The PDK used here is ASAP7 with modified .lib files: the timing, capacitance and power values were changed, while the .lef, .gds and wire RC files are unchanged. All results below are for the modified .lib, and differ from what the original PDK gives.

**src/rtl/timer_pkg.sv**
```systemverilog
// rtl/timer_pkg.sv - shared state encoding and blink-mask field positions for the time-set controller
package timer_pkg;

    typedef enum logic [1:0] {
        RUN      = 2'd0,
        SET_HOUR = 2'd1,
        SET_MIN  = 2'd2,
        SET_SEC  = 2'd3
    } state_t;

    localparam int SEC_LSB  = 0;
    localparam int MIN_LSB  = 2;
    localparam int HOUR_LSB = 4;

    function automatic state_t next_mode(input state_t s);
        case (s)
            RUN:      return SET_HOUR;
            SET_HOUR: return SET_MIN;
            SET_MIN:  return SET_SEC;
            default:  return RUN;
        endcase
    endfunction

endpackage

```
**src/rtl/btn_debounce.sv**
```systemverilog
// rtl/btn_debounce.sv - two-flop synchronizer, stability counter and rising-edge press pulse
module btn_debounce #(
    parameter int DEBOUNCE_CYCLES = 1_000_000
) (
    input  logic clk,
    input  logic rst_n,
    input  logic btn,
    output logic level,
    output logic press
);

    localparam int CW = (DEBOUNCE_CYCLES > 1) ? $clog2(DEBOUNCE_CYCLES) : 1;
    localparam logic [CW-1:0] CNT_LAST = CW'(DEBOUNCE_CYCLES - 1);

    logic          sync_q1;
    logic          sync_q2;
    logic          armed;
    logic [CW-1:0] cnt;

    // Synchronizer resets to 1 so a button held through reset is never taken as
    // a press; the debouncer only arms once it has seen the button released.
    always_ff @(posedge clk) begin
        if (!rst_n) begin
            sync_q1 <= 1'b1;
            sync_q2 <= 1'b1;
            armed   <= 1'b0;
            cnt     <= '0;
            level   <= 1'b0;
            press   <= 1'b0;
        end else begin
            sync_q1 <= btn;
            sync_q2 <= sync_q1;
            press   <= 1'b0;
            if (!sync_q2)
                armed <= 1'b1;
            if (!armed || (sync_q2 == level)) begin
                cnt <= '0;
            end else if (cnt == CNT_LAST) begin
                cnt   <= '0;
                level <= sync_q2;
                press <= sync_q2;
            end else begin
                cnt <= cnt + 1'b1;
            end
        end
    end

endmodule

```
**src/rtl/time_set_ctrl.sv**
```systemverilog
// rtl/time_set_ctrl.sv - set-mode FSM with auto-repeat, inactivity timeout and digit blink for the HH:MM:SS timer
module time_set_ctrl
    import timer_pkg::*;
#(
    parameter int DEBOUNCE_CYCLES = 1_000_000,
    parameter int REPEAT_DELAY    = 4,
    parameter int TIMEOUT_S       = 30
) (
    input  logic       clk,
    input  logic       rst_n,
    input  logic       tick_1hz,
    input  logic       tick_4hz,
    input  logic       btn_mode,
    input  logic       btn_inc,
    output logic       run_en,
    output logic       inc_sec,
    output logic       inc_min,
    output logic       inc_hour,
    output logic       clr_sec,
    output logic [5:0] blink_mask,
    output logic [1:0] mode
);

    localparam int RW = $clog2(REPEAT_DELAY + 1);
    localparam int TW = $clog2(TIMEOUT_S + 1);
    localparam logic [RW-1:0] REP_FULL = RW'(REPEAT_DELAY);
    localparam logic [TW-1:0] TMO_LAST = TW'(TIMEOUT_S - 1);

    logic mode_level, mode_press;
    logic inc_level, inc_press;

    btn_debounce #(.DEBOUNCE_CYCLES(DEBOUNCE_CYCLES)) u_db_mode (
        .clk(clk), .rst_n(rst_n), .btn(btn_mode), .level(mode_level), .press(mode_press)
    );

    btn_debounce #(.DEBOUNCE_CYCLES(DEBOUNCE_CYCLES)) u_db_inc (
        .clk(clk), .rst_n(rst_n), .btn(btn_inc), .level(inc_level), .press(inc_press)
    );

    state_t        state;
    state_t        state_n;
    logic [RW-1:0] rep_cnt;
    logic          rep_arm;
    logic [TW-1:0] tmo_cnt;
    logic          blink_phase;
    logic          phase_n;
    logic          timeout_hit;
    logic          inc_ok;
    logic          rep_fire;
    logic [5:0]    mask_n;

    always_comb begin
        timeout_hit = (state != RUN) && tick_1hz && (tmo_cnt == TMO_LAST);
        state_n     = state;
        if (mode_press)
            state_n = next_mode(state);
        else if (timeout_hit)
            state_n = RUN;
        inc_ok   = inc_press && !mode_press;
        rep_fire = rep_arm && inc_level && tick_4hz && (rep_cnt == REP_FULL) && !mode_press;
        phase_n  = blink_phase ^ tick_4hz;
        // The field being edited stays lit while the increment button is held.
        mask_n = '0;
        if (!inc_level) begin
            case (state_n)
                SET_HOUR: mask_n[HOUR_LSB +: 2] = {2{phase_n}};
                SET_MIN:  mask_n[MIN_LSB +: 2]  = {2{phase_n}};
                SET_SEC:  mask_n[SEC_LSB +: 2]  = {2{phase_n}};
                default:  mask_n = '0;
            endcase
        end
    end

    always_ff @(posedge clk) begin
        if (!rst_n) begin
            state       <= RUN;
            mode        <= 2'd0;
            run_en      <= 1'b1;
            inc_sec     <= 1'b0;
            inc_min     <= 1'b0;
            inc_hour    <= 1'b0;
            clr_sec     <= 1'b0;
            blink_mask  <= '0;
            blink_phase <= 1'b0;
            rep_cnt     <= '0;
            rep_arm     <= 1'b0;
            tmo_cnt     <= '0;
        end else begin
            state       <= state_n;
            mode        <= state_n;
            run_en      <= (state_n == RUN);
            blink_phase <= phase_n;
            blink_mask  <= mask_n;
            inc_hour    <= (state == SET_HOUR) && (inc_ok || rep_fire);
            inc_min     <= (state == SET_MIN) && (inc_ok || rep_fire);
            inc_sec     <= 1'b0;
            clr_sec     <= (state == SET_SEC) && inc_ok;

            // Repeat only follows a press made in the current state.
            if (!inc_level || (state_n != state)) begin
                rep_cnt <= '0;
                rep_arm <= 1'b0;
            end else if (inc_ok && ((state == SET_HOUR) || (state == SET_MIN))) begin
                rep_cnt <= '0;
                rep_arm <= 1'b1;
            end else if (rep_arm && tick_4hz && (rep_cnt != REP_FULL)) begin
                rep_cnt <= rep_cnt + 1'b1;
            end

            if ((state == RUN) || (state_n != state) || inc_press)
                tmo_cnt <= '0;
            else if (tick_1hz)
                tmo_cnt <= tmo_cnt + 1'b1;
        end
    end

endmodule

```
**config.mk**
```make
export PLATFORM = asap7
export DESIGN_NAME = time_set_ctrl
export DESIGN_NICKNAME = d
export VERILOG_FILES = /design/src/rtl/timer_pkg.sv /design/src/rtl/btn_debounce.sv /design/src/rtl/time_set_ctrl.sv
export SDC_FILE = /design/constraint.sdc
export NUM_CORES = 1
export LEC_CHECK = 0
export BC_NLDM_LIB_FILES = /design/modified/asap7sc7p5t_AO_RVT_FF_nldm_211120.lib /design/modified/asap7sc7p5t_INVBUF_RVT_FF_nldm_220122.lib /design/modified/asap7sc7p5t_OA_RVT_FF_nldm_211120.lib /design/modified/asap7sc7p5t_SIMPLE_RVT_FF_nldm_211120.lib /design/modified/asap7sc7p5t_SEQ_RVT_FF_nldm_220123.lib
export BUFFER_PORTS_ARGS = -buffer_cell BUFx2_ASAP7_75t_R
export CAP_MARGIN = 20
export CELL_PAD_IN_SITES_DETAIL_PLACEMENT = 0
export CELL_PAD_IN_SITES_GLOBAL_PLACEMENT = 1
export CORE_UTILIZATION = 49
export CORNER = BC
export CTS_CLUSTER_DIAMETER = 40
export DETAILED_ROUTE_END_ITERATION = 8
export PLACE_DENSITY = 0.82
export SYNTH_ARGS = -nofsm -noshare
export SYNTH_HDL_FRONTEND = slang
export SYNTH_HIERARCHICAL = 1
export SYNTH_MINIMUM_KEEP_SIZE = 0
export SYNTH_SLANG_ARGS = --single-unit
```
**constraint.sdc**
```tcl
# times in ps, capacitances in fF
create_clock -name clk -period 250 [get_ports clk]
set_input_delay 0 -clock clk [delete_from_list [all_inputs] [get_ports clk]]
set_output_delay 0 -clock clk [all_outputs]
set_load 5 [all_outputs]
```
**asap7_excerpts/config.mk**
```make
# Some lines of asap7/config.mk
# The design's config.mk overrides what is set with ?=.
export DONT_USE_CELLS          = *x1p*_ASAP7* *xp*_ASAP7*
export DONT_USE_CELLS          += SDF* ICG*
export IO_PLACER_H             ?= M4
export IO_PLACER_V             ?= M5
export MIN_ROUTING_LAYER       ?= M2
export MIN_CLK_ROUTING_LAYER   ?= M4
export MAX_ROUTING_LAYER       ?= M7
```
**asap7_excerpts/tech.lef**
```lef
# Some lines of asap7/lef/asap7_tech_1x_201209.lef
LAYER M1
  TYPE ROUTING ;
  DIRECTION VERTICAL ;
  PITCH 0.036 ;
  WIDTH 0.018 ;
END M1
LAYER M2
  TYPE ROUTING ;
  DIRECTION HORIZONTAL ;
  WIDTH 0.018 ;
  PITCH 0.045 0.036 ;
END M2
LAYER M3
  TYPE ROUTING ;
  DIRECTION VERTICAL ;
  PITCH 0.036 ;
  WIDTH 0.018 ;
END M3
LAYER M4
  TYPE ROUTING ;
  DIRECTION HORIZONTAL ;
  PITCH 0.048 ;
  WIDTH 0.024 ;
END M4
LAYER M5
  TYPE ROUTING ;
  DIRECTION VERTICAL ;
  PITCH 0.048 ;
  WIDTH 0.024 ;
END M5
LAYER M6
  TYPE ROUTING ;
  DIRECTION HORIZONTAL ;
  PITCH 0.064 ;
  WIDTH 0.032 ;
END M6
LAYER M7
  TYPE ROUTING ;
  DIRECTION VERTICAL ;
  PITCH 0.064 ;
  WIDTH 0.032 ;
  TYPE ROUTING ;
  DIRECTION VERTICAL ;
END M7
# Some lines of asap7/lef/asap7sc7p5t_28_R_1x_220121a.lef
SITE asap7sc7p5t
  CLASS CORE ;
  SIZE 0.054 BY 0.270 ;
END asap7sc7p5t
```
**asap7_excerpts/setRC.tcl**
```tcl
# Some lines of asap7/setRC.tcl
# kohm/um and fF/um, for estimates until the routed wires are extracted.
set_layer_rc -layer M2 -resistance 4.62311E-02 -capacitance 1.84542E-01
set_layer_rc -layer M3 -resistance 3.63251E-02 -capacitance 1.53955E-01
set_layer_rc -layer M4 -resistance 2.03083E-02 -capacitance 1.89434E-01
set_layer_rc -layer M5 -resistance 1.93005E-02 -capacitance 1.71593E-01
set_layer_rc -layer M6 -resistance 1.18619E-02 -capacitance 1.76146E-01
set_layer_rc -layer M7 -resistance 1.25311E-02 -capacitance 1.47030E-01
set_wire_rc -signal -resistance 3.23151E-02 -capacitance 1.73323E-01
set_wire_rc -clock -resistance 5.13971E-02 -capacitance 1.44549E-01
```
**asap7_excerpts/modified/cells.lib**
```liberty
/* Modified .lib (not the original ASAP7 values) */
/* An excerpt, not the whole library; the values are the modified ones that the flow read. Cells:
   for some kinds of gate, the type with the most total area after synthesis (run 1). Some cells of
   the worst setup path after synthesis (run 1) are included. Delay tables are given for some arcs
   of that path, cut to the rows and columns near its slews and loads. The other tables are samples,
   cut to their first index points. All files have the units and conditions of the first. Other
   cells, attributes and tables are omitted. */
/* /design/modified/asap7sc7p5t_AO_RVT_FF_nldm_211120.lib (modified) */
library (asap7sc7p5t_AO_RVT_FF_nldm_211120) {
  delay_model : table_lookup;
  capacitive_load_unit (1,ff);
  leakage_power_unit : "1pW";
  time_unit : "1ps";
  voltage_unit : "1V";
  input_threshold_pct_fall : 50;
  input_threshold_pct_rise : 50;
  nom_voltage : 0.77;
  output_threshold_pct_fall : 50;
  output_threshold_pct_rise : 50;
  slew_lower_threshold_pct_fall : 10;
  slew_lower_threshold_pct_rise : 10;
  slew_upper_threshold_pct_fall : 90;
  slew_upper_threshold_pct_rise : 90;
  lu_table_template (delay_template_7x7_x1) {
    variable_1 : input_net_transition;
    variable_2 : total_output_net_capacitance;
  }
  cell (AO21x1_ASAP7_75t_R) {
    area : 0.08748;
    leakage_power () {
      value : 124.663;
    }
    pin (Y) {
      direction : output;
      function : "(A1 * A2) + (B)";
      timing () {
        related_pin : "A1";
        timing_sense : positive_unate;
        timing_type : combinational;
        cell_rise (delay_template_7x7_x1) {
          index_1 ("5, 10, 20");
          index_2 ("0.72, 1.44, 2.88");
          values ( \
            "10.2136, 12.0977, 15.4726", \
            "10.9408, 12.8281, 16.1984", \
            "12.1449, 14.0667, 17.4729" \
          );
        }
      }
    }
    pin (A1) {
      direction : input;
      capacitance : 0.496006;
      rise_capacitance : 0.496006;
      fall_capacitance : 0.489278;
    }
    pin (A2) {
      direction : input;
      capacitance : 0.507338;
      rise_capacitance : 0.507338;
      fall_capacitance : 0.507201;
    }
    pin (B) {
      direction : input;
      capacitance : 0.50757;
      rise_capacitance : 0.501454;
      fall_capacitance : 0.50757;
    }
  }
}
/* /design/modified/asap7sc7p5t_INVBUF_RVT_FF_nldm_220122.lib (modified) */
library (asap7sc7p5t_INVBUF_RVT_FF_nldm_211120) {
  lu_table_template (delay_template_7x7_x1) {
    variable_1 : input_net_transition;
    variable_2 : total_output_net_capacitance;
  }
  cell (BUFx2_ASAP7_75t_R) {
    area : 0.0729;
    leakage_power () {
      value : 114.812;
    }
    pin (Y) {
      direction : output;
      function : "A";
      timing () {
        related_pin : "A";
        timing_sense : positive_unate;
        timing_type : combinational;
        cell_fall (delay_template_7x7_x1) {
          index_1 ("10, 20, 40");
          index_2 ("1.44, 2.88, 5.76, 11.52");
          values ( \
            "10.5231, 12.0716, 14.7219, 19.5798", \
            "12.711, 14.2656, 16.9178, 21.7462", \
            "16.0392, 17.6843, 20.427, 25.3188" \
          );
        }
      }
    }
    pin (A) {
      direction : input;
      capacitance : 0.571272;
      rise_capacitance : 0.571272;
      fall_capacitance : 0.570939;
    }
  }
  cell (BUFx3_ASAP7_75t_R) {
    area : 0.08748;
    pin (Y) {
      direction : output;
      function : "A";
      timing () {
        related_pin : "A";
        timing_sense : positive_unate;
        timing_type : combinational;
        cell_fall (delay_template_7x7_x1) {
          index_1 ("5, 10");
          index_2 ("5.76, 11.52");
          values ( \
            "11.5515, 14.9099", \
            "12.6773, 16.037" \
          );
        }
      }
    }
    pin (A) {
      direction : input;
      capacitance : 0.686578;
      rise_capacitance : 0.686432;
      fall_capacitance : 0.686578;
    }
  }
  cell (INVx1_ASAP7_75t_R) {
    area : 0.04374;
    leakage_power () {
      value : 46.9673;
    }
    pin (Y) {
      direction : output;
      function : "!A";
      timing () {
        related_pin : "A";
        timing_sense : negative_unate;
        timing_type : combinational;
        cell_rise (delay_template_7x7_x1) {
          index_1 ("5, 10, 20");
          index_2 ("0.72, 1.44");
          values ( \
            "4.58177, 6.32393", \
            "5.88563, 7.80744", \
            "7.73084, 10.2836" \
          );
        }
      }
    }
    pin (A) {
      direction : input;
      capacitance : 0.724739;
      rise_capacitance : 0.724699;
      fall_capacitance : 0.724739;
    }
  }
}
/* /design/modified/asap7sc7p5t_OA_RVT_FF_nldm_211120.lib (modified) */
library (asap7sc7p5t_OA_RVT_FF_nldm_211120) {
  lu_table_template (delay_template_7x7_x1) {
    variable_1 : input_net_transition;
    variable_2 : total_output_net_capacitance;
  }
  cell (OAI21x1_ASAP7_75t_R) {
    area : 0.11664;
    leakage_power () {
      value : 150.182;
    }
    pin (Y) {
      direction : output;
      function : "(!A1 * !A2) + (!B)";
      timing () {
        related_pin : "A1";
        timing_sense : negative_unate;
        timing_type : combinational;
        cell_rise (delay_template_7x7_x1) {
          index_1 ("5, 10, 20");
          index_2 ("0.72, 1.44, 2.88");
          values ( \
            "5.41311, 6.77343, 9.40537", \
            "6.48196, 7.82093, 10.4609", \
            "8.26575, 9.92189, 12.7498" \
          );
        }
      }
    }
    pin (A1) {
      direction : input;
      capacitance : 1.04094;
      rise_capacitance : 1.04094;
      fall_capacitance : 1.02893;
    }
    pin (A2) {
      direction : input;
      capacitance : 0.906293;
      rise_capacitance : 0.905192;
      fall_capacitance : 0.906293;
    }
    pin (B) {
      direction : input;
      capacitance : 1.15827;
      rise_capacitance : 1.15775;
      fall_capacitance : 1.15827;
    }
  }
}
/* /design/modified/asap7sc7p5t_SIMPLE_RVT_FF_nldm_211120.lib (modified) */
library (asap7sc7p5t_SIMPLE_RVT_FF_nldm_250407) {
  lu_table_template (delay_template_7x7) {
    variable_1 : input_net_transition;
    variable_2 : total_output_net_capacitance;
  }
  power_lut_template (power_template_7x7) {
    variable_1 : input_transition_time;
    variable_2 : total_output_net_capacitance;
  }
  cell (AND2x4_ASAP7_75t_R) {
    area : 0.1458;
    pin (Y) {
      direction : output;
      function : "(A * B)";
      timing () {
        related_pin : "B";
        timing_sense : positive_unate;
        timing_type : combinational;
        cell_rise (delay_template_7x7) {
          index_1 ("5, 10");
          index_2 ("2.88, 5.76, 11.52");
          values ( \
            "14.4707, 17.0416, 21.4867", \
            "15.9715, 18.5384, 22.9834" \
          );
        }
      }
    }
    pin (A) {
      direction : input;
      capacitance : 0.970329;
      rise_capacitance : 0.970329;
      fall_capacitance : 0.950885;
    }
    pin (B) {
      direction : input;
      capacitance : 0.935078;
      rise_capacitance : 0.933418;
      fall_capacitance : 0.935078;
    }
  }
  cell (AND3x1_ASAP7_75t_R) {
    area : 0.08748;
    cell_leakage_power : 100.592;
    leakage_power () {
      value : 100.592;
    }
    pin (Y) {
      direction : output;
      function : "(A * B * C)";
      internal_power () {
        related_pin : "C";
        rise_power (power_template_7x7) {
          index_1 ("5, 10, 20");
          index_2 ("0.72, 1.44");
          values ( \
            "0.282457, 0.290128", \
            "0.274129, 0.281717", \
            "0.266401, 0.271365" \
          );
        }
      }
    }
    pin (A) {
      direction : input;
      capacitance : 0.561857;
      rise_capacitance : 0.561083;
      fall_capacitance : 0.561857;
    }
    pin (B) {
      direction : input;
      capacitance : 0.526704;
      rise_capacitance : 0.526704;
      fall_capacitance : 0.517097;
    }
    pin (C) {
      direction : input;
      capacitance : 0.555059;
      rise_capacitance : 0.555059;
      fall_capacitance : 0.544791;
    }
  }
  cell (NAND2x1_ASAP7_75t_R) {
    area : 0.08748;
    cell_leakage_power : 98.5808;
    leakage_power () {
      value : 98.5808;
    }
    pin (Y) {
      direction : output;
      function : "(!A) + (!B)";
      timing () {
        related_pin : "A";
        timing_sense : negative_unate;
        timing_type : combinational;
        cell_rise (delay_template_7x7) {
          index_1 ("5, 10");
          index_2 ("0.72, 1.44, 2.88");
          values ( \
            "6.82435, 8.58634, 12.0114", \
            "8.2667, 10.0392, 13.4876" \
          );
        }
      }
      internal_power () {
        related_pin : "B";
        rise_power (power_template_7x7) {
          index_1 ("5, 10, 20");
          index_2 ("0.72, 1.44, 2.88");
          values ( \
            "0.207194, 0.22653, 0.244222", \
            "0.188973, 0.205749, 0.225262", \
            "0.182531, 0.192567, 0.206031" \
          );
        }
      }
    }
    pin (A) {
      direction : input;
      capacitance : 0.873974;
      rise_capacitance : 0.873974;
      fall_capacitance : 0.846701;
    }
    pin (B) {
      direction : input;
      capacitance : 0.875246;
      rise_capacitance : 0.873941;
      fall_capacitance : 0.875246;
    }
  }
  cell (NOR2x1_ASAP7_75t_R) {
    area : 0.08748;
    cell_leakage_power : 61.011;
    leakage_power () {
      value : 61.011;
    }
    pin (Y) {
      direction : output;
      function : "(!A * !B)";
      timing () {
        related_pin : "A";
        timing_sense : negative_unate;
        timing_type : combinational;
        cell_rise (delay_template_7x7) {
          index_1 ("5, 10");
          index_2 ("0.72, 1.44, 2.88");
          values ( \
            "6.72714, 8.60009, 12.2633", \
            "7.93548, 9.86821, 13.5498" \
          );
        }
      }
    }
    pin (A) {
      direction : input;
      capacitance : 1.11123;
      rise_capacitance : 1.07381;
      fall_capacitance : 1.11123;
    }
    pin (B) {
      direction : input;
      capacitance : 1.12627;
      rise_capacitance : 1.12627;
      fall_capacitance : 1.12427;
    }
  }
  cell (OR3x1_ASAP7_75t_R) {
    area : 0.08748;
    cell_leakage_power : 112.85;
    leakage_power () {
      value : 112.85;
    }
    pin (Y) {
      direction : output;
      function : "(A) + (B) + (C)";
    }
    pin (A) {
      direction : input;
      capacitance : 0.647158;
      rise_capacitance : 0.647158;
      fall_capacitance : 0.645942;
    }
    pin (B) {
      direction : input;
      capacitance : 0.607055;
      rise_capacitance : 0.595445;
      fall_capacitance : 0.607055;
    }
    pin (C) {
      direction : input;
      capacitance : 0.639805;
      rise_capacitance : 0.626831;
      fall_capacitance : 0.639805;
    }
  }
  cell (OR4x2_ASAP7_75t_R) {
    area : 0.11664;
    pin (Y) {
      direction : output;
      function : "(A) + (B) + (C) + (D)";
      timing () {
        related_pin : "D";
        timing_sense : positive_unate;
        timing_type : combinational;
        cell_fall (delay_template_7x7) {
          index_1 ("5, 10");
          index_2 ("1.44, 2.88, 5.76");
          values ( \
            "35.3967, 39.069, 44.9429", \
            "36.3009, 39.9719, 45.8409" \
          );
        }
      }
    }
    pin (A) {
      direction : input;
      capacitance : 0.650383;
      rise_capacitance : 0.650383;
      fall_capacitance : 0.649247;
    }
    pin (B) {
      direction : input;
      capacitance : 0.60783;
      rise_capacitance : 0.59625;
      fall_capacitance : 0.60783;
    }
    pin (C) {
      direction : input;
      capacitance : 0.605566;
      rise_capacitance : 0.593492;
      fall_capacitance : 0.605566;
    }
    pin (D) {
      direction : input;
      capacitance : 0.623418;
      rise_capacitance : 0.609853;
      fall_capacitance : 0.623418;
    }
  }
  cell (OR5x1_ASAP7_75t_R) {
    area : 0.11664;
    pin (Y) {
      direction : output;
      function : "(A) + (B) + (C) + (D) + (E)";
      timing () {
        related_pin : "E";
        timing_sense : positive_unate;
        timing_type : combinational;
        cell_fall (delay_template_7x7) {
          index_1 ("20, 40");
          index_2 ("0.72, 1.44, 2.88");
          values ( \
            "37.8541, 41.4042, 47.1781", \
            "40.5171, 44.0838, 49.8636" \
          );
        }
      }
    }
    pin (A) {
      direction : input;
      capacitance : 0.561667;
      rise_capacitance : 0.561667;
      fall_capacitance : 0.559782;
    }
    pin (B) {
      direction : input;
      capacitance : 0.517253;
      rise_capacitance : 0.505973;
      fall_capacitance : 0.517253;
    }
    pin (C) {
      direction : input;
      capacitance : 0.515269;
      rise_capacitance : 0.503442;
      fall_capacitance : 0.515269;
    }
    pin (D) {
      direction : input;
      capacitance : 0.515671;
      rise_capacitance : 0.502925;
      fall_capacitance : 0.515671;
    }
    pin (E) {
      direction : input;
      capacitance : 0.556033;
      rise_capacitance : 0.542474;
      fall_capacitance : 0.556033;
    }
  }
  cell (TIELOx1_ASAP7_75t_R) {
    area : 0.04374;
    cell_leakage_power : 2.39813;
    leakage_power () {
      value : 2.39813;
    }
    pin (L) {
      direction : output;
      function : "0";
    }
  }
  cell (XOR2x2_ASAP7_75t_R) {
    area : 0.16038;
    cell_leakage_power : 173.492;
    leakage_power () {
      value : 173.492;
    }
    pin (Y) {
      direction : output;
      function : "(A * !B) + (!A * B)";
      timing () {
        related_pin : "B";
        timing_sense : non_unate;
        timing_type : combinational;
        cell_rise (delay_template_7x7) {
          index_1 ("10, 20");
          index_2 ("1.44, 2.88");
          values ( \
            "33.2637, 36.7033", \
            "37.1415, 40.5782" \
          );
        }
      }
    }
    pin (A) {
      direction : input;
      capacitance : 1.08545;
      rise_capacitance : 1.0014;
      fall_capacitance : 1.08545;
    }
    pin (B) {
      direction : input;
      capacitance : 1.1791;
      rise_capacitance : 1.1791;
      fall_capacitance : 1.17197;
    }
  }
}
/* /design/modified/asap7sc7p5t_SEQ_RVT_FF_nldm_220123.lib (modified) */
library (asap7sc7p5t_SEQ_RVT_FF_nldm_220123) {
  lu_table_template (delay_template_7x7) {
    variable_1 : input_net_transition;
    variable_2 : total_output_net_capacitance;
  }
  power_lut_template (passive_power_template_7x1) {
    variable_1 : input_transition_time;
  }
  cell (DFFHQNx1_ASAP7_75t_R) {
    area : 0.2916;
    leakage_power () {
      value : 138.642;
    }
    pin (QN) {
      direction : output;
      function : "IQN";
      timing () {
        related_pin : "CLK";
        timing_sense : non_unate;
        timing_type : rising_edge;
        cell_fall (delay_template_7x7) {
          index_1 ("5, 10");
          index_2 ("2.88, 5.76");
          values ( \
            "31.5898, 38.3234", \
            "32.7522, 39.485" \
          );
        }
      }
    }
    pin (CLK) {
      direction : input;
      capacitance : 0.490689;
      rise_capacitance : 0.486402;
      fall_capacitance : 0.490689;
      internal_power () {
        when : "(!D * !QN)";
        fall_power (passive_power_template_7x1) {
          index_1 ("5, 10, 20");
          values ( \
            "0.452562, 0.448909, 0.445657" \
          );
        }
      }
    }
    pin (D) {
      direction : input;
      capacitance : 0.584069;
      rise_capacitance : 0.584069;
      fall_capacitance : 0.582101;
    }
    ff (IQN,IQNN) {
      clocked_on : "CLK";
      next_state : "!D";
    }
  }
}
```
Results with the modified .lib:
# [After elaboration in Yosys (flattened, before gate mapping)]
# Cells that the tools add are included.
[word_totals] register_bits=69 input_bits=6 out_inout_bits=13 wordCells=93
[classes] n_addsub=4 n_eq_ne=14 muxes=3 n_bitwise=9 reduce_logical=39
[op_table] op="$add A20 B1 Y20 const B" count=2
[op_table] op="$eq A20 B20 Y1 const B" count=2
[op_table] op="$reduce_or A3 Y1" count=8
[op_table] op="$logic_and A1 B1 Y1" count=13
[op_table] op="$eq A2 B2 Y1 const B" count=4
[op_table] op="$not A1 Y1" count=8
[op_table] op="$logic_or A1 B1 Y1" count=7
[op_table] op="$pmux W2 S3" count=1
[op_table] op="$add A5 B1 Y5 const B" count=1
[op_table] op="$eq A5 B5 Y1 const B" count=1
[op_table] op="$eq A2 B1 Y1 const B" count=2
[op_table] op="$logic_not A1 Y1" count=4
[op_table] op="$logic_not A2 Y1" count=2
[op_table] op="$mux W2" count=2
[op_table] op="$reduce_and A2 Y1" count=2
[op_table] op="$reduce_or A2 Y1" count=2
[op_table] op="$add A3 B1 Y3 const B" count=1
[op_table] op="$eq A3 B3 Y1 const B" count=1
[op_table] op="$ne A3 B3 Y1 const B" count=1
[op_table] op="$eq A1 B1 Y1" count=2
[op_table] op="$ne A2 B2 Y1" count=1
[op_table] op="$reduce_bool A2 Y1" count=1
[op_table] op="$xor A1 B1 Y1" count=1

# [Depth between registers and ports, before layout]
# Gate-level depths: netlist (run 1).
[logic_depth] depth_word=9 mapped_depth=7 depth_no_buf=5

# [By module]
# Netlist (run 1), hierarchy kept.
[by_module_without_submodules] mod="btn_debounce" instances=2 cells_per_inst=111 area_per_inst_um2=15.426 seq_area_each_um2=7.290
[by_module_without_submodules] mod="time_set_ctrl" instances=1 cells_per_inst=108 area_per_inst_um2=13.530 seq_area_each_um2=5.540

# [Worst setup path before layout (run 1)]
# OpenSTA, ideal clock, no wires.
[synth_path] path_kind="register to register" startpoint="register u_db_inc.cnt[0]" endpoint="register u_db_inc.cnt[15]" setup_time_ps=11.3 arrival_ps=203.1 required_time_ps=238.7 path_slack_ps=35.6 stages_incl_launch_ff=8 path_buffers=2 synth_period_minus_slack_ps=214.4 path_cell_list="DFFHQNx1 > OR5x1 > BUFx2 > OR3x1 > BUFx3 > OR4x2 > XOR2x2 > AND2x4"
[synth_via] elab_chain_len=2 elab_cells_between_ends=3 classes_between="1 x add/sub; 1 x eq/ne; 1 x reduce/logical"
[synth_lines] element="start: declaration" line_no="btn_debounce.sv:18" rtl="logic [CW-1:0] cnt;"
[synth_lines] element="start signal: assignment" line_no="btn_debounce.sv:43" rtl="cnt <= cnt + 1'b1;"
[synth_lines] element="parallel branches: the longest is 2 deep, another holds $add A20 B1 Y20"
# Parallel ways; which one is timed is not known.
# A chain may end at the register's enable or synchronous reset.

# [Worst setup path after layout (run 1)]
# Ends and elaborated chain as after synthesis.

# [The excerpt's cells in the synthesized netlist (run 1)]
[synth_cells_by_type] lib_cell="DFFHQNx1" count=69 total_area_um2=20.120
[synth_cells_by_type] lib_cell="AND3x1" count=38 total_area_um2=3.324
[synth_cells_by_type] lib_cell="NAND2x1" count=29 total_area_um2=2.537
[synth_cells_by_type] lib_cell="XOR2x2" count=13 total_area_um2=2.085
[synth_cells_by_type] lib_cell="INVx1" count=38 total_area_um2=1.662
[synth_cells_by_type] lib_cell="OAI21x1" count=11 total_area_um2=1.283
[synth_cells_by_type] lib_cell="OR3x1" count=14 total_area_um2=1.225
[synth_cells_by_type] lib_cell="BUFx2" count=13 total_area_um2=0.948
[synth_cells_by_type] lib_cell="NOR2x1" count=7 total_area_um2=0.612
[synth_cells_by_type] lib_cell="OR4x2" count=4 total_area_um2=0.467
[synth_cells_by_type] lib_cell="AO21x1" count=4 total_area_um2=0.350
[synth_cells_by_type] lib_cell="OR5x1" count=3 total_area_um2=0.350
[synth_cells_by_type] lib_cell="AND2x4" count=2 total_area_um2=0.292
[synth_cells_by_type] lib_cell="BUFx3" count=3 total_area_um2=0.262
[synth_cells_by_type] lib_cell="TIELOx1" count=1 total_area_um2=0.044
[synth_cells_by_type] lib_cell="types not in the excerpt (14)" count=81 total_area_um2=8.821
[synth_cells_by_type] lib_cell="all cells" count=330 total_area_um2=44.382

# [Cell delays on the worst setup path before layout (run 1)]
# OpenSTA, ideal clock, no wires.
[synth_launch] path_kind="register to register" launch_clock_arrival_ps=0.0
[synth_arcs] lib_cell="DFFHQNx1" pins="CLK->QN" edges="rise->fall" input_transition_ps=0.0 load_fF=3.75 cell_delay_ps=32.5
[synth_arcs] lib_cell="OR5x1" pins="E->Y" edges="fall->fall" input_transition_ps=21.9 load_fF=0.57 cell_delay_ps=37.4
[synth_arcs] lib_cell="BUFx2" pins="A->Y" edges="fall->fall" input_transition_ps=11.8 load_fF=5.00 cell_delay_ps=14.4
[synth_arcs] lib_cell="OR3x1" pins="A->Y" edges="fall->fall" input_transition_ps=10.9 load_fF=0.69 cell_delay_ps=21.7
[synth_arcs] lib_cell="BUFx3" pins="A->Y" edges="fall->fall" input_transition_ps=9.4 load_fF=6.10 cell_delay_ps=12.7
[synth_arcs] lib_cell="OR4x2" pins="D->Y" edges="fall->fall" input_transition_ps=9.3 load_fF=1.69 cell_delay_ps=36.8
[synth_arcs] lib_cell="XOR2x2" pins="B->Y" edges="fall->rise" input_transition_ps=14.2 load_fF=0.93 cell_delay_ps=33.7
[synth_arcs] lib_cell="AND2x4" pins="B->Y" edges="rise->rise" input_transition_ps=9.9 load_fF=0.58 cell_delay_ps=13.9
[synth_path_end] arrival_ps=203.1 required_time_ps=238.7 path_slack_ps=35.6

Results with the modified .lib:
==> metrics.txt, run 1 <==
die height between 10 and 15 um; detailed router's first-iteration violation count 60; DR WL/cell roughly 1.4 um; Arr. time, crit path between 200 and 250 ps; Die X approximately 12 um; GRT Total Usage approximately 6%; hold crit path type input pin to flip-flop; cells taking the most area after synthesis DFFHQNx1 (45%), AND3x1 (7.5%), NAND2x1 (5.7%); R2R setup slack 29 ps; Yosys reg bits 69; Startpoint Class flip-flop; hold-critical path depth 4; Finish-stage setup viols 0; peak supply drop 5.599 mV; Critical R2R Launch u_db_inc/cnt[0]; reg2reg end u_db_inc/cnt[15]; CTS max path bufs 2; CP delay by family, top simple AND/OR/NAND/NOR gates; vias in the first global route about 2,500; antenna diode count 0; Bufs and invs on worst path 0; Starting Density 51.16%; worst-path maximum fanout 8; Final Skew around 3 ps; # IOs 19; Slew Limit Fails 0; Mapped Area approximately 44 sq um; clk root buf BUFx2; Setup TNS 0 ps; post-route antenna net violation count 0; r2r worst-path depth 5; Distinct cells, synth 29; Mapped Avg Cell Area 0.1345 sq um; CP max-delay cell OR3x1; Yosys top cell area share a little under half; final worst-path cycle share between 80% and 90%; first-pass GRT wire length between 1 and 1.5 mm; Site Rows 34; M4 Usage GRT roughly 2.5%; Static Leak about 39 nW; via count 2,681; critical path's largest stage delay ~43 ps; DRT Pass-1 Iters 2; TritonCTS clock tree built; YS warnings 34; Syn Inst Count 330; WS Path Type flip-flop to flip-flop; Routed WL 600 um; fin crit period roughly 220 ps; hold_sp tick_4hz; Fin. Hold Viols 0; actual slew at the worst max-slew pin 76.11 ps; status completed; Fin Hold WS 3.195 ps; total gr overflow 0; Rel. slew slack around three quarters; TritonCTS buffer count 9; H-tree levels 3; P&R area growth vs syn 10.68%; required time of the critical path approximately 270 ps; NumNets Final between 300 and 400; RePlAce Congestion approximately 0.54; busiest grt layer M2; number of remaining DRC errors 0; M3 Track Usage GR about a tenth; syn nets around 340; total core area just under 90 sq um; Clock transition at path regs approximately 19 ps; Max Clock Freq 4.515 GHz; vias per cell a little over 6; Clk Latency, worst-skew pair between 30 and 40 ps; M2 Use GR approximately 15%; layout cell share with drive strength beyond 1 33.43%; hold path endpoint rep_cnt[0]; endpoint class of the critical path flip-flop; max cap viols 0; largest net degree at the start of global routing 18; Final HPWL DP roughly 420 um; clock tree sinks between 60 and 70; Die ar. around 130 sq um; power per cell area roughly 12,000 nW/um^2; RSZ-0062 raised after global routing false; cells along the critical path OR5x1 -> OR3x1 -> OR4x2 -> XOR2x2 -> AND2x4; area leader, netlist DFFHQNx1; Port Buf Inserts 17; Post-CTS Resized 0; post-synthesis sequential area ratio 45.34%
-- cell type report --
class / instances / area, sq um
Inverter: 38 / 1.662
Sequential cell: 69 / 20.12
Clock inverter: 4 / 0.2770
Multi-Input combinational cell: 204 / 21.05
Tie cell: 1 / 0.04374
Fill cell: 461 / 37.63
Timing Repair Buffer: 34 / 2.508
Clock buffer: 12 / 1.473
Tap cell: 68 / 1.983
-- layer usage --
| layer | vias up | wire, um |
|---|---|---|
| M3 | 77 | 265 |
| M5 | 0 | 12 |
| M1 | 1151 | - |
| M4 | 14 | 30 |
| M6 | 0 | 0 |
| M7 | - | 0 |
| M2 | 1439 | 291 |
-- how the worst max path moves through the flow --
| stage | startpoint | endpoint | slack [ps] | cells past startpoint |
|---|---|---|---|---|
| finish | u_db_inc/cnt[0] | u_db_inc/cnt[15] | 29 | 5 |
| global route | u_db_mode/cnt[0] | u_db_mode/cnt[15] | 24 | 5 |
| CTS | u_db_inc/cnt[0] | u_db_inc/cnt[15] | 29 | 5 |
| detailed placement | u_db_mode/cnt[0] | u_db_mode/cnt[15] | 28 | 5 |
| global placement | u_db_inc/cnt[0] | u_db_inc/cnt[15] | 30 | 5 |
| floorplan | u_db_inc/cnt[0] | u_db_inc/cnt[15] | 36 | 7 |
-- cell usage after synthesis, drive strengths merged --
cell,n
AOI21,1
TIELO,1
OA211,9
OAI21,11
INV,38
OR4,11
OR3,20
AND5,3
OA21,8
OR5,3
BUF,18
AND3,38
AND4,13
XNOR2,6
OR2,7
XOR2,13
AO21,4
NAND2,29
DFFHQN,69
AND2,20
NOR2,7
NAND3,1
-- where the power goes --
group / switching (mW) / internal [mW] / total (mW)
Combinational: 0.0105 / 0.00978 / 0.0203
Clock: 0.153 / 0.137 / 0.290
Sequential: 0.00182 / 0.259 / 0.260
-- placed cells by master, fill, tap and decap left out, drive strengths merged --
master  Yosys  layout
DFFHQN     69      69
BUF        18      46
INV        38      42
AND3       38      38
NAND2      29      29
AND2       20      20
OR3        20      20
XOR2       13      13
AND4       13      13
OAI21      11      11
OR4        11      11
OA211       9       9
OA21        8       8
OR2         7       7
NOR2        7       7
XNOR2       6       6
AO21        4       4
OR5         3       3
AND5        3       3
NAND3       1       1
AOI21       1       1
TIELO       1       1
-- kinds of logic after synthesis --
| kind of cell | synth area share [%] |
|---|---|
| flops | 45.34 |
| simple gates | 32.33 |
| other cells | 0.09855 |
| compound gates | 8.147 |
| buf+inv | 7.129 |
| xor+xnor | 6.965 |
-- timing repair --
| item | in CTS | in global routing |
|---|---|---|
| hold buffers | 15 | 0 |
| setup buffers | 0 | 0 |
| hold endpoints to repair | 19 | 0 |
-- worst min-delay path: stages --
cell	delay (ps)
BUFx2	7
BUFx2	11
AND4x1	12
OA211x2	15
-- metrics by stage --
stage | util, % | power, mW | worst slack (ps) | std cells | area [sq um]
3_3_place_gp | 53.34 | 0.2854 | 30.30 | 399 | 46.28
5_1_grt | 56.62 | 0.5869 | 24.01 | 430 | 49.12
6_report | 56.62 | 0.5710 | 28.51 | 430 | 49.12
2_1_floorplan | - | 0.2809 | 35.61 | 330 | 44.38
3_5_place_dp | 53.34 | 0.2854 | 27.86 | 399 | 46.28
4_1_cts | 56.62 | 0.5747 | 29.38 | 430 | 49.12
-- registers in the layout, indices dropped and copies added, names as in the netlist, 2 cells and up --
signal,flops
u_db_inc/cnt,20
u_db_mode/cnt,20
tmo_cnt,5
blink_mask,3
rep_cnt,3
state,2
No activity file was read; power rests on OpenSTA's default activity.
==> inputs of run 2 (changes only) <==
clock period = 210 ps   (was 250 ps; I/O delays follow)
Results with the modified .lib:
==> run 2 against run 1 <==
Net effect:
- clock-buffer cell count down 2
- utilization up 0.89 points
- highest routed layer unchanged
- largest cell class unchanged
- setup slack worse by 20 ps
- sequential share of layout area down 0.63 points
- register-to-register slack worse by 20 ps
- first-iteration DRC count down 5.0%
- flip-flop and latch count unchanged
- combinational power up 28%
==> metrics.txt, run 2 (synthesis gave the netlist of run 1 again) <==
WS Path Type flip-flop to flip-flop; number of remaining DRC errors 0 (unchanged); post-route antenna net violation count 0 (unchanged); Finish-stage setup viols 0 (unchanged); reg2reg end u_db_mode/cnt[15]; Critical R2R Launch u_db_mode/cnt[2]; P&R area growth vs syn 12.42%; GRT Total Usage 5.948% (+0.11 points); clock tree sinks 69 (unchanged); r2r worst-path depth 5 (unchanged); RSZ-0062 raised after global routing false; CP Launch Point u_db_mode/cnt[2]; Sw Ratio 31.38% (+2.4 points); largest net degree at the start of global routing 18 (unchanged); power per cell area 11,770 nW/um^2 (+1.3%); vias in the first global route 2,570 (+4.9%); peak supply drop 3.815 mV (-32%); post-route cell area 49.89 sq um (+1.6%); NumNets Final 378 (+4.1%); fin worst setup slack 8.158 ps (-20.35 ps); layout cell share with drive strength beyond 1 35.90% (+2.5 points); Reg power frac 52.8% (+7.2 points); clk root buf BUFx2; Post-CTS Setup Bufs 0 (unchanged); max cap viols 0 (unchanged); die height 11.52 um (unchanged); Startpoint Class flip-flop; endpoint class of the critical path flip-flop; Static Leak 41.21 nW (+5.8%); status completed; Routed WL 621 um (+3.5%); Slew Limit Fails 0 (unchanged); Fin. Hold Viols 0 (unchanged); DRT Pass-1 Iters 4 (+2); Site Rows 34 (unchanged); worst-path maximum fanout 4 (-4); most common cell after layout, fill and taps aside DFFHQNx1; Die X 11.52 um (unchanged); via count 2,779 (+3.7%); actual slew at the worst max-slew pin 39.62 ps (-36.49 ps); hold_sp tick_4hz; Port Buf Inserts 17 (unchanged); R2R setup slack 8 ps (-20 ps); Post-DP Area 47.65 sq um (+3.0%); Comb power frac 4.4% (+0.8 points); final core occ 57.51% (+0.89 points); sw power 0.1843 mW (+11%); Top Registers u_db_inc/cnt (20), u_db_mode/cnt (20), tmo_cnt (5); required time of the critical path 234 ps (-40 ps); pre-CTS WS 7.672 ps (-20.19 ps); P_int 0.4030 mW (-0.59%); Starting Density 51.16% (unchanged); Rel. slew slack 87.62% (+11 points); CTS max path bufs 2 (unchanged); Max Clock Freq 4.954 GHz (+9.7%); Die ar. 132.6 sq um (unchanged); worst setup path endpoint u_db_mode/cnt[15]; hold crit path type input pin to flip-flop; total power 0.5873 mW (+2.8%); most frequent cells in the layout DFFHQNx1 (69), BUFx2 (41), INVx1 (38), AND3x1 (38), NAND2x1 (29); clock power share 42.8% (-8.0 points); Final HPWL DP 433.5 um (+4.2%); RePlAce Congestion 0.5329 (-0.87%); total core area 86.75 sq um (unchanged); final worst-path cycle share 96.12% (+7.5 points); detailed router's first-iteration violation count 57 (-5.0%); H-tree levels 3 (unchanged); fin crit period 201.8 ps (-19.65 ps); first-pass GRT wire length 1.065 mm (+1.6%); Clock transition at path regs 18 ps (about the same); vias per cell 6.259 (+0.39%); Arr. time, crit path 226 ps (-20 ps); # hold bufs at CTS 15 (unchanged); Placed Cells 414 (+3.8%); TritonCTS clock tree built; Post-CTS Resized 0 (unchanged); Final Non-Filler Cells 444 (+3.3%); total gr overflow 0 (unchanged); # IOs 19 (unchanged); DR WL/cell 1.399 um (+0.24%); hold-critical path depth 4 (unchanged); Final Skew 2.686 ps (-0.3656 ps); TritonCTS buffer count 9 (unchanged); Fin Hold WS 5.986 ps (+2.791 ps); Setup TNS 0 ps (unchanged); antenna diode count 0 (unchanged); Clk Latency, worst-skew pair 31 ps (about the same)
-- run 2: cell type report --
class | instances | area, sq um
repair buffers | 49 | 3.878
clock inverters | 5 | 0.3208
inverters | 38 | 1.662
multi-input cells | 204 | 21.05
fillers | 444 | 36.86
flip-flops and latches | 69 | 20.12
well taps | 68 | 1.983
clock buffers | 10 | 0.8311
tie cells | 1 | 0.04374
-- run 2: worst min-delay path by stage --
stage                                    to
after floorplan            u_db_inc/sync_q2
after global placement    u_db_mode/sync_q1
after detailed placement  u_db_mode/sync_q1
after CTS                  u_db_inc/sync_q1
after global routing             rep_cnt[0]
final                            rep_cnt[0]
-- run 2: worst max-delay path, stage by stage (launching register included) --
cell and delay [ps]:
DFFHQNx1 33, OR5x1 42, OR3x1 33, OR4x2 39, XOR2x2 33, AND2x4 14
-- run 2: routing by layer --
| metal | vias up | share of wire, % | track usage (%) | routed length (um) |
|---|---|---|---|---|
| M1 | 1180 | - | - | - |
| M2 | 1482 | 47 | 14.66 | 294 |
| M3 | 101 | 44 | 10.51 | 274 |
| M4 | 16 | 5.6 | 1.554 | 35 |
| M5 | 0 | 2.6 | 2.597 | 16 |
| M6 | 0 | 0 | 0 | 0 |
| M7 | - | 0 | 0 | 0 |
-- run 2: power by group through the flow --
stage	logic, mW	registers [mW]	clock network (mW)
final	0.0260	0.310	0.251
after global routing	0.0274	0.310	0.267
after CTS	0.0260	0.310	0.255
after detailed placement	0.0200	0.321	0
after global placement	0.0198	0.321	0
after floorplan	0.0130	0.321	0
==> inputs of run 3 (changes only) <==
CORE_UTILIZATION = 52   (was 49)
PLACE_DENSITY = 0.86   (was 0.82)
clock period = 260 ps   (was 210 ps; I/O delays follow)
Results with the modified .lib:
==> run 3 against run 2 <==
Net effect:
- combinational power shrank 25%
- utilization up 2.2 points
- sequential share of layout area grew 0.84 points
- register-to-register slack improved by 32 ps
- non-clock buffer count decreased by 15
- flip-flop and latch count did not move
- setup slack better by 32 ps
- cell area down 2.0%
- final cell count decreased by 3.6%
- first-iteration DRC count is 77% higher
- highest routed layer unchanged
==> metrics.txt, run 3 (synthesis gave the netlist of run 1 again) <==
status completed; DR WL/cell 1.381 um (-1.3%); post-route antenna net violation count 0 (unchanged); TritonCTS buffer count 9 (unchanged); largest net degree at the start of global routing 18 (unchanged); Post-CTS Resized 0 (unchanged); TritonCTS clock tree built; Reg power frac 48.4% (-4.4 points); Static Leak 38.61 nW (-6.3%); peak supply drop 2.884 mV (-24%); Clk Latency, worst-skew pair 30 ps (about the same); vias in the first global route 2,463 (-4.2%); Fin Hold WS 4.909 ps (-1.076 ps); actual slew at the worst max-slew pin 76.14 ps (+36.52 ps); Startpoint Class flip-flop; Site Rows 33 (-2.9%); clk root buf BUFx2; Max Clock Freq 4.554 GHz (-8.1%); sw power 0.1460 mW (-21%); most frequent cells in the layout DFFHQNx1 (69), BUFx2 (41), INVx1 (38), AND3x1 (38), NAND2x1 (29); Die X 11.24 um (-2.4%); FILL cells 426 (-4.1%); CTS max path bufs 2 (unchanged); via count 2,685 (-3.4%); M2 WL 274 um (-6.8%); max cap viols 0 (unchanged); # IOs 19 (unchanged); Port Buf Inserts 17 (unchanged); worst-path maximum fanout 8 (+4); Slew Limit Fails 0 (unchanged); total core area 81.79 sq um (-5.7%); Starting Density 54.26% (+3.1 points); Final HPWL DP 414.8 um (-4.3%); # hold bufs at CTS 15 (unchanged); most common cell after layout, fill and taps aside DFFHQNx1; Setup TNS 0 ps (unchanged); RSZ-0062 raised after global routing false; fin crit period 219.6 ps (+17.76 ps); NumNets Final 363 (-4.0%); final worst-path cycle share 84.46% (-12 points); number of remaining DRC errors 0 (unchanged); Finish-stage setup viols 0 (unchanged); required time of the critical path 284 ps (+49 ps); layout cell share with drive strength beyond 1 33.43% (-2.5 points); Final Skew 2.497 ps (-0.1889 ps); detailed router's first-iteration violation count 101 (+77%); Routed WL 591 um (-4.8%); antenna diode count 0 (unchanged); endpoint class of the critical path flip-flop; hold crit path type input pin to flip-flop; Top Registers u_db_inc/cnt (20), u_db_mode/cnt (20), tmo_cnt (5); DRT Pass-1 Iters 2 (-2); clock tree sinks 69 (unchanged); Sw Ratio 28.17% (-3.2 points); Fin. Hold Viols 0 (unchanged); P_int 0.3723 mW (-7.6%); H-tree levels 3 (unchanged); total gr overflow 0 (unchanged); vias per cell 6.273 (+0.23%); Clock transition at path regs 17 ps (about the same); first-pass GRT wire length 999 um (-6.2%); M3 wire length 255 um (-6.9%); Comb power frac 3.8% (-0.6 points); P&R area growth vs syn 10.12%; WS Path Type flip-flop to flip-flop; RePlAce Congestion 0.5393 (+1.2%); die height 11.24 um (-2.4%); total power 0.5184 mW (-12%); Arr. time, crit path 243 ps (+17 ps); Post-CTS Setup Bufs 0 (unchanged); Rel. slew slack 76.21% (-11 points); GRT Total Usage 6.061% (+0.11 points); WL M4 47 um (+34%); clock power share 47.9% (+5.1 points); power per cell area 10,610 nW/um^2 (-9.9%); Die ar. 126.3 sq um (-4.8%)
-- run 3: cell count changes in the layout (fill, tap and decap cells not counted) --
cell    delta
BUFx3     -14
BUFx8      +3
INVx2      -2
BUFx6f     -1
-- run 3: power groups by stage --
stage	Sequential, mW	Clock, mW	Combinational (mW)
finish	0.251	0.248	0.0195
CTS	0.251	0.252	0.0196
detailed placement	0.260	0	0.0147
global placement	0.260	0	0.0147
floorplan	0.260	0	0.0105
global route	0.250	0.264	0.0205
-- run 3: metrics by stage --
step | instances | utilization, % | setup WS, ps | cell area, sq um
detailed placement | 397 | 56.51 | 38.16 | 46.22
floorplan | 330 | - | 45.61 | 44.38
finish | 428 | 59.75 | 40.40 | 48.87
global placement | 397 | 56.51 | 40.18 | 46.22
CTS | 428 | 59.75 | 39.66 | 48.87
global route | 428 | 59.75 | 35.11 | 48.87
-- run 3: path summary, 6_finish.rpt --
check | to | cells after the start | slack (ps) | start
setup reg to reg | u_db_inc/cnt[15] | 5 | 40 | u_db_inc/cnt[0]
hold reg to reg | u_db_inc/sync_q2 | 1 | 23 | u_db_inc/sync_q1
setup / recovery | u_db_inc/cnt[15] | 5 | 40 | u_db_inc/cnt[0]
hold / removal | rep_cnt[0] | 4 | 5 | tick_4hz
-- run 3: final cells by class --
class	instances	area (sq um)	share of cell area, %
multi-input combinational	204	21.05	43.08
sequential	69	20.12	41.17
timing repair buffer	34	2.508	5.131
tap	66	1.925	3.938
inverter	38	1.662	3.401
clock buffer	13	1.356	2.774
clock inverter	3	0.2041	0.4177
tie	1	0.04374	0.08950
-- run 3: per-layer routing --
metal | track usage (%) | vias to the layer above | share of wire (%)
M7 | 0 | - | 0
M6 | 0 | 0 | 0
M5 | 2.212 | 0 | 2.4
M4 | 2.034 | 13 | 8.0
M3 | 10.53 | 101 | 43
M2 | 15.20 | 1420 | 46
M1 | - | 1151 | -
-- run 3: worst max-delay path, cell delays in order (launching register included) --
cell and delay (ps):
DFFHQNx1 37, OR5x1 42, OR3x1 43, OR4x2 43
XOR2x2 34, AND2x4 14
